[config.mk]
export PLATFORM = ihp-sg13g2
export DESIGN_NAME = pwm_duty_controller
export DESIGN_NICKNAME = d
export VERILOG_FILES = /design/src/rtl/pwm_duty_controller.sv
export SDC_FILE = /design/constraint.sdc
export NUM_CORES = 1
export LEC_CHECK = 0
export BUFFER_PORTS_ARGS = -buffer_cell sg13g2_buf_1
export CORE_AREA = 18 18 81 84
export DETAILED_ROUTE_END_ITERATION = 8
export DIE_AREA = 0 0 99 102
export PLACE_DENSITY = 0.73
export SLEW_MARGIN = 10
export SYNTH_ARGS = -nofsm -noshare
export SYNTH_HDL_FRONTEND = slang
export SYNTH_SLANG_ARGS = --single-unit
[constraint.sdc]
create_clock -name clk -period 3.2 [get_ports clk]
set_input_delay 0 -clock clk [delete_from_list [all_inputs] [get_ports clk]]
set_output_delay 0 -clock clk [all_outputs]
set_load 0.05 [all_outputs]
[src/rtl/pwm_duty_controller.sv]
// Push-button duty-step sequencer for the PWM generator: synchronise, debounce,
// saturate a shadow target, and commit it to the datapath only at period ends.
module pwm_duty_controller #(
    parameter int DUTY_W          = 4,
    parameter int DUTY_MAX        = 10,
    parameter int DUTY_RESET      = 5,
    parameter int DEBOUNCE_CYCLES = 4
) (
    input  logic              clk,
    input  logic              rst,
    input  logic              inc_btn_in,
    input  logic              dec_btn_in,
    input  logic              period_end_in,
    output logic [DUTY_W-1:0] duty_out,
    output logic              update_out,
    output logic              pending_out,
    output logic              at_max_out,
    output logic              at_min_out
);

    localparam int CNT_W = $clog2(DEBOUNCE_CYCLES + 1);
    localparam logic [CNT_W-1:0]  CNT_LAST = CNT_W'(DEBOUNCE_CYCLES - 1);
    localparam logic [DUTY_W-1:0] TGT_MAX  = DUTY_W'(DUTY_MAX);
    localparam logic [DUTY_W-1:0] TGT_RST  = DUTY_W'(DUTY_RESET);

    // Bit 0 is the increase button, bit 1 the decrease button.
    logic [1:0]        w_btn;
    logic [1:0]        r_sync1;
    logic [1:0]        r_sync2;
    logic [1:0]        r_stable;
    logic [1:0]        w_press;
    logic [CNT_W-1:0]  r_cnt [2];
    logic [DUTY_W-1:0] r_target;
    logic [DUTY_W-1:0] r_duty;
    logic              r_update;

    assign w_btn = {dec_btn_in, inc_btn_in};

    // A press is the edge where the debounced level is about to flip 0->1.
    always_comb begin
        w_press = '0;
        for (int unsigned i = 0; i < 2; i++) begin
            w_press[i] = r_sync2[i] && !r_stable[i] && (r_cnt[i] == CNT_LAST);
        end
    end

    always_ff @(posedge clk) begin
        if (rst) begin
            r_sync1  <= '0;
            r_sync2  <= '0;
            r_stable <= '0;
            for (int unsigned i = 0; i < 2; i++) begin
                r_cnt[i] <= '0;
            end
        end else begin
            r_sync1 <= w_btn;
            r_sync2 <= r_sync1;
            for (int unsigned i = 0; i < 2; i++) begin
                if (r_sync2[i] == r_stable[i]) begin
                    r_cnt[i] <= '0;
                end else if (r_cnt[i] == CNT_LAST) begin
                    r_stable[i] <= r_sync2[i];
                    r_cnt[i]    <= '0;
                end else begin
                    r_cnt[i] <= r_cnt[i] + 1'b1;
                end
            end
        end
    end

    // Commit reads the pre-edge target, so a press on a period end waits a period.
    always_ff @(posedge clk) begin
        if (rst) begin
            r_target <= TGT_RST;
            r_duty   <= TGT_RST;
            r_update <= 1'b0;
        end else begin
            case (w_press)
                2'b01: if (r_target < TGT_MAX) r_target <= r_target + 1'b1;
                2'b10: if (r_target != '0)     r_target <= r_target - 1'b1;
                default: ;
            endcase
            if (period_end_in && (r_target != r_duty)) begin
                r_duty   <= r_target;
                r_update <= 1'b1;
            end else begin
                r_update <= 1'b0;
            end
        end
    end

    assign duty_out    = r_duty;
    assign update_out  = r_update;
    assign pending_out = (r_target != r_duty);
    assign at_max_out  = (r_target == TGT_MAX);
    assign at_min_out  = (r_target == '0);

endmodule

==> flow_summary.html <==
<table>
<tr><th>Metric</th><th>Value</th></tr>
<tr><th colspan="2">Worst hold path</th></tr>
<tr><td>Min-Delay Path Depth</td><td>2</td></tr>
<tr><td>Hold Startpoint</td><td>rst</td></tr>
<tr><td>Hold Crit Class</td><td>in -&gt; reg</td></tr>
<tr><td>Hold Path Sink</td><td>r_sync1[0]</td></tr>
<tr><th colspan="2">Worst setup path</th></tr>
<tr><td>Worst EP required</td><td>3.20 ns</td></tr>
<tr><td>Setup Crit Path Kind</td><td>reg -&gt; out</td></tr>
<tr><td>Cell family contributing the most delay on the critical path</td><td>buffers and inverters</td></tr>
<tr><td>Depth of the most critical reg-to-reg path</td><td>6</td></tr>
<tr><td>CP Launch Point</td><td>r_target[0]</td></tr>
<tr><td>Maximum cell stage delay along the critical path</td><td>0.26 ns</td></tr>
<tr><td>CP startpoint kind</td><td>flop</td></tr>
<tr><td>Most prevalent standard cell on the critical path</td><td>sg13g2_buf_1</td></tr>
<tr><td>Reg2reg setup slack</td><td>2.00 ns</td></tr>
<tr><td>Data arrival at the endpoint of the critical path</td><td>1.23 ns</td></tr>
<tr><td>Cell with the largest stage delay on the worst path</td><td>sg13g2_buf_1</td></tr>
<tr><td>Sum of buffers and inverters on the critical path</td><td>3</td></tr>
<tr><td>Cells along the critical path</td><td>buf_1, buf_1, nor4_1, buf_1</td></tr>
<tr><td>Worst Path Max Fanout</td><td>8</td></tr>
<tr><td>Worst Setup End Kind</td><td>output port</td></tr>
<tr><td>RR Endpoint</td><td>r_target[2]</td></tr>
<tr><td>Logic depth of the worst path, buffers included</td><td>4</td></tr>
<tr><td>Startpoint of the lowest-slack register-to-register path</td><td>r_cnt[0][0]</td></tr>
<tr><th colspan="2">Place</th></tr>
<tr><td>Dpl cells</td><td>152</td></tr>
<tr><td>HPWL after detailed placement</td><td>2430 um</td></tr>
<tr><td>RD Place Congestion</td><td>0.502</td></tr>
<tr><td>Port Buffer Count</td><td>12</td></tr>
<tr><th colspan="2">Power and ir drop</th></tr>
<tr><td>Pwr Total</td><td>467 uW</td></tr>
<tr><td>Leakage power</td><td>114 nW</td></tr>
<tr><td>Highest ir drop seen on vdd</td><td>0.991 mV</td></tr>
<tr><td>Power per cell area</td><td>200 nW/um^2</td></tr>
<tr><th colspan="2">Run</th></tr>
<tr><td>Count of maximum capacitance violations</td><td>0</td></tr>
<tr><th colspan="2">Routing</th></tr>
<tr><td>Count of antenna-violating nets left after detailed routing</td><td>0</td></tr>
<tr><td>Routed via count</td><td>889</td></tr>
<tr><td>Post-detailed-routing wire length</td><td>3140 um</td></tr>
<tr><td>Drt pass-1 iters</td><td>4</td></tr>
<tr><td>Detailed-route DRC error count</td><td>0</td></tr>
<tr><td>Average wire length per cell after detail routing</td><td>19.3 um</td></tr>
<tr><td>Routed vias/inst</td><td>5.45</td></tr>
<tr><td>DR iter-0 viols</td><td>103</td></tr>
<tr><th colspan="2">Clock tree</th></tr>
<tr><td>Clock tree from TritonCTS</td><td>built</td></tr>
<tr><td>Insertion delay of the later-clocked pin in the worst-skew pair</td><td>0.21 ns</td></tr>
<tr><td>Number of H-tree levels</td><td>2</td></tr>
<tr><td>Clk sinks</td><td>21</td></tr>
<tr><td>Clk pin slew, worst setup/hold paths</td><td>0.07 ns</td></tr>
<tr><td>Cell at the root of the clock tree</td><td>sg13g2_buf_2</td></tr>
<tr><td>Post-cts repair resize count</td><td>0</td></tr>
<tr><td>Bufs on Longest Clock Path</td><td>2</td></tr>
<tr><td>Total clock buffers created by CTS</td><td>5</td></tr>
<tr><th colspan="2">Yosys</th></tr>
<tr><td>Count of cell types in the netlist</td><td>28</td></tr>
<tr><td>Post-synth top flop</td><td>sg13g2_dfrbpq_1</td></tr>
<tr><td>Sequential fraction of the synthesis area</td><td>51.8%</td></tr>
<tr><td>Total of flip-flops plus latches after synthesis</td><td>21</td></tr>
<tr><td>Warning count from the yosys run</td><td>1</td></tr>
<tr><td>Mapped Cells</td><td>118</td></tr>
<tr><td>Mean area per synthesized cell</td><td>16.8 sq um</td></tr>
<tr><td>Mapped Area</td><td>1990 sq um</td></tr>
<tr><th colspan="2">Cells and area</th></tr>
<tr><td>Post-layout instance count excluding filler cells</td><td>163</td></tr>
<tr><td>NumNets Final</td><td>167</td></tr>
<tr><td>Antenna diode count</td><td>0</td></tr>
<tr><td>Area growth, synth to finish</td><td>17.3%</td></tr>
<tr><td>Share of layout cells above drive strength 1</td><td>4.91%</td></tr>
<tr><th colspan="2">Global routing</th></tr>
<tr><td>Maximum number of pins on one net before global-route repair</td><td>9</td></tr>
<tr><td>GR Util All Layers</td><td>4.99%</td></tr>
<tr><td>Wire length of the first global-routing pass</td><td>5410 um</td></tr>
<tr><td>Number of global-route vias before repair</td><td>939</td></tr>
<tr><td>Initial antenna violation count</td><td>0</td></tr>
<tr><td>Total congestion overflow</td><td>0</td></tr>
<tr><th colspan="2">STA</th></tr>
<tr><td>Max-slew violation count</td><td>0</td></tr>
<tr><td>Total count of hold-check failures in the final report</td><td>0</td></tr>
<tr><td>Final worst hold slack</td><td>0.00824 ns</td></tr>
<tr><td>Slew of the pin with the lowest slew margin</td><td>0.231 ns</td></tr>
<tr><td>Max-slew headroom</td><td>90.8%</td></tr>
<tr><td>Setup repair after global routing missed its margin</td><td>no</td></tr>
<tr><td>Setup total negative slack</td><td>0 ns</td></tr>
<tr><td>Tmin final</td><td>1.23 ns</td></tr>
<tr><td>Top achievable clock speed</td><td>0.812 GHz</td></tr>
<tr><td>Number of max-fanout violations in the final report</td><td>0</td></tr>
<tr><td>Final-report setup violation count</td><td>0</td></tr>
<tr><td>Final worst clock skew</td><td>0.0126 ns</td></tr>
<tr><td>Share of the cycle needed by the critical path after routing</td><td>38.5%</td></tr>
<tr><th colspan="2">Floorplan</th></tr>
<tr><td>Standard-cell row count</td><td>17</td></tr>
<tr><td>Initial core utilization</td><td>49.5%</td></tr>
<tr><td>Well-Tap Cells</td><td>0</td></tr>
<tr><td>Die outline width</td><td>99 um</td></tr>
<tr><td>Die Span Y</td><td>102 um</td></tr>
<tr><td>Total core area</td><td>4010 sq um</td></tr>
<tr><td>Overall die area</td><td>10,100 sq um</td></tr>
<tr><td>Number of primary I/O pins</td><td>13</td></tr>
<tr><th colspan="2">Run status</th></tr>
<tr><td>Outcome</td><td>finished, final reports clean</td></tr>
</table>
stage by stage:
step	setup slack, ns	utilization [%]	instance area, sq um
global route	1.87	58.1	2330
detailed placement	2.00	55.3	2220
finish	1.97	58.1	2330
floorplan	1.81	-	2130
global placement	2.06	55.3	2220
CTS	1.96	58.1	2330
state kept, by name, summed over array words and instances (netlist names):
signal and count:
duty_out 4, r_cnt 6, r_stable 2, r_sync1 2, r_sync2 2, r_target 4, update_out 1
area by class of cell:
| cell class | instances | area [sq um] |
|---|---|---|
| clock buffer | 5 | 45.4 |
| clock inverter | 3 | 16.3 |
| fill | 221 | 1680 |
| inverter | 3 | 16.3 |
| multi-input combinational | 86 | 869 |
| sequential | 21 | 1030 |
| tie | 21 | 152 |
| timing repair buffer | 24 | 201 |
cell usage in the layout, fill, tap and decap left out, types with 5 or more instances in the layout:
| master | n |
|---|---|
| sg13g2_dfrbpq_1 | 21 |
| sg13g2_tiehi | 21 |
| sg13g2_buf_1 | 21 |
| sg13g2_a21oi_1 | 13 |
| sg13g2_nand2b_1 | 8 |
| sg13g2_nand2_1 | 8 |
| sg13g2_nor2b_1 | 7 |
| sg13g2_nor2_1 | 7 |
| sg13g2_and2_1 | 6 |
| sg13g2_inv_1 | 6 |
| sg13g2_buf_2 | 5 |
worst max-delay path by stage:
stage | end | slack, ns
floorplan | r_target[1] | 1.81
global placement | r_target[2] | 2.06
detailed placement | r_target[2] | 2.00
CTS | at_min_out | 1.96
global route | at_min_out | 1.87
finish | at_min_out | 1.97
synthesized netlist by cell type, types with 2 or more instances:
master	count	area, sq um
sg13g2_a21oi_1	13	118
sg13g2_and2_1	6	54.4
sg13g2_xor2_1	2	29.0
sg13g2_inv_1	3	16.3
sg13g2_buf_4	2	29.0
sg13g2_a221oi_1	3	43.5
sg13g2_nand2_1	8	58.1
sg13g2_nand2b_1	8	72.6
sg13g2_nor2b_1	7	63.5
sg13g2_dfrbpq_1	21	1030
sg13g2_o21ai_1	4	36.3
sg13g2_buf_1	5	36.3
sg13g2_nor4_1	4	43.5
sg13g2_nor2_1	7	50.8
sg13g2_nor3_1	2	18.1
sg13g2_xnor2_1	4	58.1
sg13g2_and3_1	3	38.1
sg13g2_nand3b_1	4	50.8
sg13g2_nand3_1	3	27.2
per-layer routing:
metal | wire [um] | global-route usage, % | part of all wire [%]
Metal3 | 1240 | 7.28 | 39
Metal5 | 0 | 0 | 0
Metal4 | 172 | 0.188 | 5.5
Metal2 | 1730 | 13.1 | 55
cell families (layout without fill, tap and decap cells):
group	Yosys count	count (layout)	synth area share (%)
AOI/OAI and AO/OA	21	21	10.6
muxes	2	2	1.92
other	1	21	0.365
and+or+nand+nor	57	57	26.8
DFF	21	21	51.8
buffers and inverters	10	35	4.11
xor gates and xnor gates	6	6	4.38
power by group:
part           internal [mW]  switching, mW
clock network         0.0340         0.0584
registers              0.351        0.00175
logic                0.00801         0.0134
total                  0.393         0.0736
what timing repair did:
action	4_1_cts	5_1_grt
hold buffers	3	0
setup buffers	0	0
endpoints found under the hold margin	3	0
Power figures use the tool's default switching activity.
